--- config.mk ---
export PLATFORM = asap7
export DESIGN_NAME = wall_renderer
export DESIGN_NICKNAME = d
export VERILOG_FILES = /design/src/rtl/wall_renderer_pkg.sv /design/src/rtl/wall_renderer_raster_counter.sv /design/src/rtl/wall_renderer.sv
export SDC_FILE = /design/constraint.sdc
export NUM_CORES = 1
export LEC_CHECK = 0
export BUFFER_PORTS_ARGS = -buffer_cell BUFx2_ASAP7_75t_R
export CAP_MARGIN = 20
export CORE_ASPECT_RATIO = 2
export CORE_MARGIN = 2.5
export CORE_UTILIZATION = 41
export CORNER = WC
export DETAILED_ROUTE_END_ITERATION = 8
export PLACE_DENSITY_LB_ADDON = 0.3
export SLEW_MARGIN = 20
export SYNTH_ARGS = -nofsm -noshare
export SYNTH_HDL_FRONTEND = slang
export SYNTH_SLANG_ARGS = --single-unit
--- constraint.sdc ---
# times in ps, capacitances in fF
create_clock -name clk -period 630 [get_ports clk]
set_input_delay 94.5 -clock clk [delete_from_list [all_inputs] [get_ports clk]]
set_output_delay 94.5 -clock clk [all_outputs]
set_load 2 [all_outputs]
--- src/rtl/wall_renderer_pkg.sv ---
// ============================================================================
// Module      : game_params (package)
// Description : Shared screen geometry, colours and renderer state encoding.
// Revision    : 1.0 - initial release
// ============================================================================
`default_nettype none

package game_params;

    localparam int SCREEN_W     = 160;
    localparam int SCREEN_H     = 120;
    localparam int WALL_WIDTH   = 10;
    localparam int HOLE_HEIGHT  = 50;
    localparam int WALL_X_START = 150;

    localparam logic [2:0] WALL_COLOUR       = 3'b100;
    localparam logic [2:0] BACKGROUND_COLOUR = 3'b111;

    typedef enum logic [1:0] {
        IDLE = 2'd0,
        SCAN = 2'd1,
        DONE = 2'd2
    } render_state_t;

endpackage

`default_nettype wire

--- src/rtl/wall_renderer_raster_counter.sv ---
// ============================================================================
// Module      : raster_counter
// Description : Nested column/row counter; row is the fast index.
// Revision    : 1.0 - initial release
// ============================================================================
`default_nettype none

module raster_counter #(
    parameter int WIDTH  = 10,
    parameter int HEIGHT = 120,
    parameter int COL_W  = 4,
    parameter int ROW_W  = 7
) (
    input  logic             clk,
    input  logic             reset,
    input  logic             clear,
    input  logic             en,
    output logic [COL_W-1:0] col,
    output logic [ROW_W-1:0] row,
    output logic             last
);

    localparam logic [COL_W-1:0] c_COL_MAX = COL_W'(WIDTH - 1);
    localparam logic [ROW_W-1:0] c_ROW_MAX = ROW_W'(HEIGHT - 1);

    logic [COL_W-1:0] r_col;
    logic [ROW_W-1:0] r_row;

    always_ff @(posedge clk) begin
        if (reset || clear) begin
            r_col <= '0;
            r_row <= '0;
        end else if (en) begin
            if (r_row == c_ROW_MAX) begin
                r_row <= '0;
                r_col <= (r_col == c_COL_MAX) ? '0 : r_col + 1'b1;
            end else begin
                r_row <= r_row + 1'b1;
            end
        end
    end

    assign col  = r_col;
    assign row  = r_row;
    assign last = (r_col == c_COL_MAX) && (r_row == c_ROW_MAX);

endmodule

`default_nettype wire

--- src/rtl/wall_renderer.sv ---
// ============================================================================
// Module      : wall_renderer
// Description : Rasterises the wall footprint as one VGA pixel write per cycle.
// Revision    : 1.0 - initial release
// ============================================================================
`default_nettype none

module wall_renderer #(
    parameter int         SCREEN_W          = game_params::SCREEN_W,
    parameter int         SCREEN_H          = game_params::SCREEN_H,
    parameter int         WALL_WIDTH        = game_params::WALL_WIDTH,
    parameter int         HOLE_HEIGHT       = game_params::HOLE_HEIGHT,
    parameter logic [2:0] WALL_COLOUR       = game_params::WALL_COLOUR,
    parameter logic [2:0] BACKGROUND_COLOUR = game_params::BACKGROUND_COLOUR
) (
    input  logic       clk,
    input  logic       reset,
    input  logic       start,
    input  logic       erase,
    input  logic [7:0] wall_x,
    input  logic [6:0] hole_y,
    output logic       busy,
    output logic       done,
    output logic [7:0] x_out,
    output logic [6:0] y_out,
    output logic [2:0] colour_out,
    output logic       plot
);

    import game_params::*;

    localparam int c_COL_W = (WALL_WIDTH > 1) ? $clog2(WALL_WIDTH) : 1;
    localparam int c_ROW_W = 7;

    render_state_t      r_state;
    logic [7:0]         r_wall_x;
    logic [6:0]         r_hole_y;
    logic               r_erase;

    logic [c_COL_W-1:0] w_col;
    logic [c_ROW_W-1:0] w_row;
    logic               w_last;
    logic               w_clear;
    logic               w_scan;
    logic [8:0]         w_px;
    logic [7:0]         w_row8;
    logic [7:0]         w_hole_lo;
    logic [7:0]         w_hole_hi;
    logic               w_in_hole;

    assign w_scan  = (r_state == SCAN);
    assign w_clear = (r_state == IDLE) && start;

    raster_counter #(
        .WIDTH  (WALL_WIDTH),
        .HEIGHT (SCREEN_H),
        .COL_W  (c_COL_W),
        .ROW_W  (c_ROW_W)
    ) u_raster (
        .clk   (clk),
        .reset (reset),
        .clear (w_clear),
        .en    (w_scan),
        .col   (w_col),
        .row   (w_row),
        .last  (w_last)
    );

    always_ff @(posedge clk) begin
        if (reset) begin
            r_state  <= IDLE;
            r_wall_x <= '0;
            r_hole_y <= '0;
            r_erase  <= 1'b0;
        end else begin
            case (r_state)
                IDLE: begin
                    if (start) begin
                        r_wall_x <= wall_x;
                        r_hole_y <= hole_y;
                        r_erase  <= erase;
                        r_state  <= SCAN;
                    end
                end
                SCAN: begin
                    if (w_last) begin
                        r_state <= DONE;
                    end
                end
                DONE:    r_state <= IDLE;
                default: r_state <= IDLE;
            endcase
        end
    end

    // 9-bit x so walls straddling the right edge clip instead of wrapping
    assign w_px      = {1'b0, r_wall_x} + 9'(w_col);
    assign w_row8    = {1'b0, w_row};
    assign w_hole_lo = {1'b0, r_hole_y};
    assign w_hole_hi = w_hole_lo + 8'(HOLE_HEIGHT);
    assign w_in_hole = (w_row8 >= w_hole_lo) && (w_row8 < w_hole_hi);

    assign busy       = (r_state == SCAN) || (r_state == DONE);
    assign done       = (r_state == DONE);
    assign plot       = w_scan && (w_px < 9'(SCREEN_W));
    assign x_out      = w_scan ? w_px[7:0] : 8'd0;
    assign y_out      = w_scan ? w_row : 7'd0;
    assign colour_out = !w_scan              ? 3'b000 :
                        (r_erase || w_in_hole) ? BACKGROUND_COLOUR : WALL_COLOUR;

endmodule

`default_nettype wire

==> metrics.cfg, run 1 <==
[run_status]
status=finished, final reports clean

[floorplanning]
initial_core_util_pct=42.5
die_w_um=10.6
rows=40
io_pins=40
die_area_um2=170
core_um2=59.5
die_y_um=16.1

[hold_path]
hold_path_class=input pin to register

[yosys]
synth_top_area_share_pct=33.4
netlist.top_cell.by_area=DFFHQNx1
synth_commonest_cells=DFFHQNx1 (29), INVx1 (29), AND3x1 (23)
synthDistinctLibCells=29
synth.avg_cell_area_um2=0.123
ys_ff_latch=29
synth.area.top_cells=DFFHQNx1 (33%), AO22x1 (9.3%), AND3x1 (7.9%)
dominantRegCellSynth=DFFHQNx1
syn-num-nets=226
synth_area_um2=25.3
synth-seq-area-share_pct=33.4
synthCells=205
yosysWarnings=1
ys_async_sr_fraction_pct=0

[grt]
grt_pass1_wl_um=892
grt_start_max_net_pins=25
grtUsageTotal_pct=4.13
overflow=0
first_global_vias=1853

[sta]
layout_worst_path_cycle_share_pct=97.0
postLayoutSetupSlackWorst_ps=18.6
max_slew_margin_pct=31.7
slew_viol_final=0
period_needed_ps=611
skew_ps=5.21
worstMarginPinSlew_ps=219
rsz0062_at_grt=no
fmax_mhz=1640
setup_viol=0
hold_viol=0

[cells_and_area]
nFillCells=371
drive_above_1_share_pct=38.9
fin_util_pct=52.3
regArea_um2=8.46
synthToLayoutAreaGrowth_pct=22.9
antennaDiodeCount=0
nets=267
multi_input_area_um2=14.4

[worst_setup_path]
worst-endpoint-arrival_ps=517
cp_common_cell=MAJx2
cp_slowest_cell=DFFHQNx1
reg2reg_slack_ps=177
start_kind=register
cp_max_fo=4
critPathMaxStageDelay_ps=82
crit_required_ps=536
crit_path_end_kind=primary output
crit_type=register to primary output
cp_cell_sequence=OR2x2, FAx1, INVx1, MAJx2, MAJx2, OR4x1, XNOR2x2, AND2x2, BUFx6f

[power_and_ir_drop]
power.leakage_uw=0.390
ir_drop_uv=2200
power.density_mw_per_mm2=3270

[cts]
clk_latency_ps=78
clkTransAtPathRegs_ps=30
clock-sinks=29
htreeDepth=2
cts.path.max_buffers=2
cts_hold_buf=0
cts_buffers=5
cts-root-buf=BUFx4
cts_tree=built

[placement]
hpwl_um=451
place_ws_ps=53.6
gp_congestion=0.486
port_buffers=39

[routing]
dr.pass1.iters=4
num_vias=1922
totalWireLength_um=569
drc=0
wl_per_cell_um=1.74
ant_nets=0
drtIter0Drc=30
via_per_inst=5.88

[job]
maxCapViolCount=0

[metrics by stage]
stage	TNS (ps)	total power [µW]	area, µm²	hold slack (ps)	std cells
global placement	0	67.0	29.6	106	314
CTS	-2.92	102	30.8	42.4	324
global route	0	105	31.1	39.8	327
detailed placement	0	67.1	29.6	108	314
floorplan	0	63.1	25.3	101	205
finish	0	102	31.1	44.2	327
[layer usage]
layer	vias to the layer above	global-route usage, %	routed length [µm]	share of wire, %
M1	777	-	-	-
M2	1019	6.84	178	31
M3	97	9.15	312	55
M4	29	2.18	52	9.1
M5	0	1.76	26	4.6
M6	0	0	0	0
M7	-	0	0	0
[sequential cells by signal (all words and copies together), names as in the netlist]
| name | cells |
|---|---|
| r_wall_x | 8 |
| r_hole_y | 7 |
| u_raster.row | 7 |
| u_raster.col | 4 |
| r_state | 2 |
| r_erase | 1 |
[path summary, 6_finish.rpt]
check,startpoint,end,cells after the start
setup / recovery,u_raster.col[0],x_out[7],9
hold / removal,erase,r_erase,2
setup reg to reg,u_raster.row[4],u_raster.col[3],6
hold reg to reg,r_hole_y[0],r_hole_y[0],2
[logic make-up after synthesis]
kind of cell | Yosys count | synth area share, %
buffers and inverters | 43 | 9.50
DFF | 29 | 33.4
adders and majority gates | 6 | 3.69
and+or+nand+nor | 76 | 27.2
xor gates and xnor gates | 11 | 6.97
AOI/OAI and AO/OA | 40 | 19.2
[worst max-delay path: cells and delay by family, from the launching register on]
family / cells / cell delay [ps]
xor+xnor: 1 / 47
fa+ha+maj: 3 / 128
buf+inv: 2 / 47
flops: 1 / 82
simple gates: 3 / 134
[report_power, final]
group / switching [µW] / internal [µW] / leakage (µW)
Combinational: 8.33 / 9.29 / 0.298
Clock: 15.0 / 20.8 / 0.0163
Sequential: 2.18 / 45.7 / 0.0764
Total: 25.5 / 75.8 / 0.390
[what timing repair did]
item / in CTS / in global routing
gates resized for setup: 2 / 0
pin swaps: 5 / 1
endpoints found under the setup margin: 3 / 3
setup buffers: 2 / 3
[layout by cell type, fill, tap and decap left out, types with 5 or more instances in the layout]
| master | n |
|---|---|
| INVx1 | 29 |
| OR2x2 | 7 |
| AND2x2 | 9 |
| AO22x1 | 18 |
| OR3x1 | 7 |
| BUFx4 | 5 |
| DFFHQNx1 | 29 |
| AO21x1 | 5 |
| AND3x1 | 23 |
| NAND2x1 | 13 |
| XNOR2x2 | 7 |
| OR4x1 | 6 |
| NOR2x1 | 7 |
| BUFx2 | 46 |
[area by class of cell]
cell class | count | area share (%)
Clock buffer | 8 | 3.05
Inverter | 29 | 4.08
Multi-Input combinational cell | 133 | 46.5
Sequential cell | 29 | 27.2
Tap cell | 80 | 7.50
Timing Repair Buffer | 48 | 11.7
No activity file was read; power rests on OpenSTA's default activity.
==> run 2, diff against run 1 <==
CORE_MARGIN = 0.75   (was 2.5)
RECOVER_POWER = 25   (was unset)
==> run 2 against run 1 <==
  * Count of clock-buffer cells in the layout is the same
  * Power grew 0.43%
  * Combinational power is essentially flat
  * Largest cell class unchanged
  * Clock power is essentially flat
  * Utilization grew 0.27 points
  * Die area shrank 48%
  * Hold slack gained 0.32 ps
  * Non-clock buffer count grew 1
  * Sequential share of layout area shrank 0.14 points
==> metrics.cfg, run 2 (synthesis gave the netlist of run 1 again) <==
[run_status]
status=finished, final reports clean

[worst_setup_path]
critPathLaunch=r_wall_x[0]
cp_cell_sequence=OR2x2, FAx1, INVx1, MAJx2, MAJx2, OR4x1, XNOR2x2, AND2x4, BUFx6f
crit_required_ps=536  ; about the same
cp_common_cell=MAJx2
regToRegStartpoint=u_raster.row[4]
critPathMaxStageDelay_ps=82  ; about the same
rr_endpoint=u_raster.col[3]
reg2reg_slack_ps=172  ; -4 ps
worstSetupEndpoint=x_out[7]
cp_max_fo=3  ; -1
reg2reg_depth=6  ; unchanged
start_kind=register
crit_type=register to primary output
cp_slowest_cell=DFFHQNx1
worst-endpoint-arrival_ps=516  ; about the same
crit_path_end_kind=primary output

[cells_and_area]
final_cell_mix=BUFx2 (45), INVx1 (29), DFFHQNx1 (29)
antennaDiodeCount=0  ; unchanged
fin_util_pct=52.5  ; +0.27 points
stdcell_count=328  ; +0.31%
final_common_cell=BUFx2
drive_above_1_share_pct=39.1  ; +0.25 points
nets=268  ; +0.37%
largest_register_ffs=8  ; unchanged
synthToLayoutAreaGrowth_pct=23.5
design_area_um2=31.3  ; +0.52%
top_register=r_wall_x

[sta]
slew_viol_final=0  ; unchanged
layout_worst_path_cycle_share_pct=96.9  ; -0.11 points
skew_ps=4.84  ; -0.377 ps
period_needed_ps=611  ; -0.687 ps
rsz0062_at_grt=yes
postLayoutSetupSlackWorst_ps=19.3  ; +0.687 ps
setup_viol=0  ; unchanged
fmax_mhz=1640  ; +0.11%
max_slew_margin_pct=31.5  ; -0.16 points
worstMarginPinSlew_ps=219  ; +0.522 ps
hold_viol=0  ; unchanged

[floorplanning]
die_y_um=12.6  ; -22%
core_um2=59.5  ; unchanged
io_pins=40  ; unchanged
die_area_um2=89.0  ; -48%
rows=40  ; unchanged
initial_core_util_pct=42.5  ; unchanged
die_w_um=7.06  ; -33%

[routing]
wl_m2_um=159  ; -11%
wl_m4_um=28  ; -46%
ant_nets=0  ; unchanged
drtIter0Drc=26  ; -13%
dr.pass1.iters=3  ; -1
via_per_inst=5.77  ; -1.9%
drc=0  ; unchanged
m3WireLength_um=288  ; -7.7%
dr.max_layer_used=M5
wl_per_cell_um=1.52  ; -12%
totalWireLength_um=500  ; -12%
num_vias=1892  ; -1.6%

[grt]
overflow=0  ; unchanged
grt_pass1_wl_um=809  ; -9.3%
grtUsageTotal_pct=7.24  ; +3.1 points
first_global_vias=1932  ; +4.3%
grt_start_max_net_pins=25  ; unchanged

[power_and_ir_drop]
p_int_uw=76.0  ; +0.23%
power.density_mw_per_mm2=3270  ; about the same
ir_drop_uv=2080  ; -5.2%
netSwitchingFraction_pct=25.2  ; +0.15 points
comb_power_share_pct=17.7  ; about the same
power.leakage_uw=0.395  ; +1.3%
clkPwrFrac_pct=35.3  ; about the same
p_seq_share_pct=47.0  ; -0.2 points
p_sw_uw=25.7  ; +1.0%

[cts]
clock-sinks=29  ; unchanged
cts-root-buf=BUFx4
cts_buffers=5  ; unchanged
cts.path.max_buffers=2  ; unchanged
htreeDepth=2  ; unchanged
clk_latency_ps=78  ; about the same
clkTransAtPathRegs_ps=30  ; about the same
cts_tree=built

[placement]
place_ws_ps=54.5  ; +0.977 ps
dp_cells=313  ; -0.32%
port_buffers=39  ; unchanged
place_area_um2=29.6  ; -0.25%
hpwl_um=374  ; -17%
gp_congestion=0.495  ; +1.9%

[job]
maxCapViolCount=0  ; unchanged

[hold_path]
hold_path_class=input pin to register

[run 2: changes by cell type in the layout (fill, tap and decap cells not counted)]
| cell | delta |
|---|---|
| BUFx3 | +2 |
| AND2x2 | -1 |
| AND2x4 | +1 |
| BUFx2 | -1 |
[run 2: repair_timing]
item / CTS / global route
setup buffers: 3 / 4
endpoints found under the hold margin: 0 / 0
hold buffers: 0 / 0
resized for setup: 0 / 5
endpoints found under the setup margin: 3 / 3
pin swaps: 2 / 6
[run 2: critical path: cells and delay by family (launching register included)]
family / cells / cell delay [ps]
buffers and inverters: 2 / 48
and+or+nand+nor: 3 / 139
adders and majority gates: 3 / 124
xor gates and xnor gates: 1 / 46
DFF: 1 / 82
[run 2: power groups by stage]
stage          registers, µW  clock network [µW]  logic, µW
6_report                48.0                36.0       18.1
3_5_place_dp            49.8                   0       17.0
2_1_floorplan           49.0                   0       14.1
3_3_place_gp            49.8                   0       16.9
4_1_cts                 48.2                36.5       17.2
5_1_grt                 48.2                38.3       19.1
[run 2: how the worst min path moves through the flow]
stage | end | slack [ps] | cells after the start | from
finish | r_erase | 45 | 2 | erase
global route | r_erase | 39 | 2 | erase
CTS | r_erase | 42 | 2 | erase
detailed placement | r_hole_y[0] | 106 | 2 | r_hole_y[0]
global placement | r_hole_y[0] | 106 | 2 | r_hole_y[0]
floorplan | r_hole_y[0] | 101 | 2 | r_hole_y[0]
[run 2: metal layers]
metal | track usage [%] | vias to the layer above
M7 | 0 | -
M6 | 0 | 0
M5 | 3.42 | 0
M4 | 2.74 | 29
M3 | 16.9 | 71
M2 | 11.8 | 1013
M1 | - | 779
[run 2: layout make-up]
cell class / instances / area, µm²
Tap cell: 80 / 2.33
Sequential cell: 29 / 8.46
Multi-Input combinational cell: 133 / 14.5
Clock buffer: 8 / 0.948
Fill cell: 356 / 28.2
Inverter: 29 / 1.27
Timing Repair Buffer: 49 / 3.75
[run 2: per-stage QoR]
step | TNS [ps] | hold slack (ps) | total power (µW)
global route | -1.14 | 38.7 | 106
finish | 0 | 44.5 | 102
global placement | 0 | 106 | 66.7
CTS | 0 | 42.3 | 102
floorplan | 0 | 101 | 63.1
detailed placement | 0 | 106 | 66.8
==> run 3, diff against run 2 <==
PLACE_DENSITY = 0.62   (was unset)
PLACE_DENSITY_LB_ADDON = unset   (was 0.3)
==> run 3 against run 2 <==
  * Sequential cell count did not move
  * Routed wire length increased by 4.0%
  * Cell area shrank 1.1%
  * Sequential power hardly changed
  * Fmax is 0.41% lower
  * Utilization decreased by 0.59 points
  * Die area stayed put
==> metrics.cfg, run 3 (synthesis gave the netlist of run 1 again) <==
[cells_and_area]
nets=268  ; unchanged
fin_util_pct=52.0  ; -0.59 points
stdcell_count=327  ; -0.30%
nFillCells=340  ; -4.5%
final_cell_mix=BUFx2 (49), INVx1 (29), DFFHQNx1 (29)
drive_above_1_share_pct=38.9  ; -0.25 points
regArea_um2=8.46  ; unchanged
top_register=r_wall_x
multi_input_area_um2=14.5  ; unchanged
largest_register_ffs=8  ; unchanged
antennaDiodeCount=0  ; unchanged
design_area_um2=30.9  ; -1.1%
synthToLayoutAreaGrowth_pct=22.1
final_common_cell=BUFx2

[cts]
clkTransAtPathRegs_ps=29  ; about the same
cts-root-buf=BUFx4
clock-sinks=29  ; unchanged
cts_hold_buf=0  ; unchanged
clk_latency_ps=77  ; about the same
cts.path.max_buffers=2  ; unchanged
cts_tree=built
cts_buffers=5  ; unchanged
htreeDepth=2  ; unchanged

[routing]
drc=0  ; unchanged
wl_per_cell_um=1.59  ; +4.3%
dr.pass1.iters=3  ; unchanged
via_per_inst=5.81  ; +0.68%
ant_nets=0  ; unchanged
num_vias=1899  ; +0.37%
totalWireLength_um=520  ; +4.0%
drtIter0Drc=31  ; +19%

[sta]
rsz0062_at_grt=yes
worstMarginPinSlew_ps=224  ; +5.07 ps
period_needed_ps=613  ; +2.49 ps
hold_slack_ps=45.3  ; +0.809 ps
setup_viol=0  ; unchanged
layout_worst_path_cycle_share_pct=97.3  ; +0.40 points
setup_tns_ps=0  ; unchanged
hold_viol=0  ; unchanged
slew_viol_final=0  ; unchanged
fmax_mhz=1630  ; -0.41%
max_slew_margin_pct=29.9  ; -1.6 points
skew_ps=3.58  ; -1.25 ps

[floorplanning]
io_pins=40  ; unchanged
die_area_um2=89.0  ; unchanged
rows=40  ; unchanged
die_w_um=7.06  ; unchanged
initial_core_util_pct=42.5  ; unchanged
die_y_um=12.6  ; unchanged
core_um2=59.5  ; unchanged

[grt]
grtUsageTotal_pct=7.50  ; +0.26 points
grt_pass1_wl_um=833  ; +3.0%
grt_start_max_net_pins=25  ; unchanged
overflow=0  ; unchanged
first_global_vias=1946  ; +0.72%

[hold_path]
hold_path_class=input pin to register

[job]
maxCapViolCount=0  ; unchanged

[worst_setup_path]
cp_slowest_cell=DFFHQNx1
cp_max_fo=4  ; +1
cp_common_cell=MAJx2
critPathMaxStageDelay_ps=82  ; about the same
crit_required_ps=536  ; about the same
start_kind=register
cp_cell_sequence=OR2x2, FAx1, INVx1, MAJx2, MAJx2, OR4x1, XNOR2x2, AND2x4, BUFx6f
crit_type=register to primary output
crit_path_end_kind=primary output
worst-endpoint-arrival_ps=519  ; +2 ps

[placement]
gp_congestion=0.498  ; +0.61%
place_area_um2=29.7  ; +0.49%
hpwl_um=396  ; +5.8%
port_buffers=39  ; unchanged
dp_cells=315  ; +0.64%

[power_and_ir_drop]
ir_drop_uv=2020  ; -3.1%
power.leakage_uw=0.386  ; -2.3%
power.density_mw_per_mm2=3060  ; -6.2%

[run_status]
status=finished, final reports clean

run 3: layer usage:
layer / up-vias / GRT usage [%] / wire length (µm)
M6: 0 / 0 / 0
M5: 0 / 3.56 / 25
M7: - / 0 / 0
M3: 76 / 18.4 / 309
M4: 28 / 2.22 / 22
M1: 778 / - / -
M2: 1017 / 11.6 / 163
run 3: report_power, final:
group	total [µW]	switching [µW]	internal, µW	leakage (µW)
logic	17.7	8.20	9.16	0.299
registers	48.1	2.35	45.7	0.0764
clock network	28.9	14.3	14.6	0.0111
run 3: worst max-delay path, delay by kind of cell (launching register included):
kind	cells	cell delay, ps
XOR/XNOR	1	46
adder cells (fa/ha/maj)	3	125
buffers and inverters	2	47
flip-flops	1	82
AND/OR/NAND/NOR	3	140
run 3: final timing paths:
check / startpoint / end / slack [ps] / depth (start not counted)
setup reg to reg: u_raster.row[4] / u_raster.col[3] / 174 / 6
hold reg to reg: r_hole_y[0] / r_hole_y[0] / 107 / 2
setup / recovery: r_wall_x[0] / x_out[7] / 17 / 9
hold / removal: erase / r_erase / 45 / 2
run 3: repair_timing:
item                                    4_1_cts  5_1_grt
hold endpoints to repair                      0        0
pin swaps                                     2        6
resized for setup                             0        3
setup buffers                                 4        1
endpoints found under the setup margin        3        1
run 3: metrics by stage:
step	setup slack [ps]	total power, µW
6_report	16.8	94.7
5_1_grt	-0.549	97.7
4_1_cts	1.52	95.1
3_5_place_dp	54.6	67.1
3_3_place_gp	56.9	67.1
2_1_floorplan	68.9	63.1
run 3: area by class of cell:
type / instances / area share, %
multi-input cells: 133 / 46.9
inverters: 29 / 4.10
clock buffers: 7 / 2.26
repair buffers: 49 / 11.8
flip-flops and latches: 29 / 27.4
well taps: 80 / 7.55
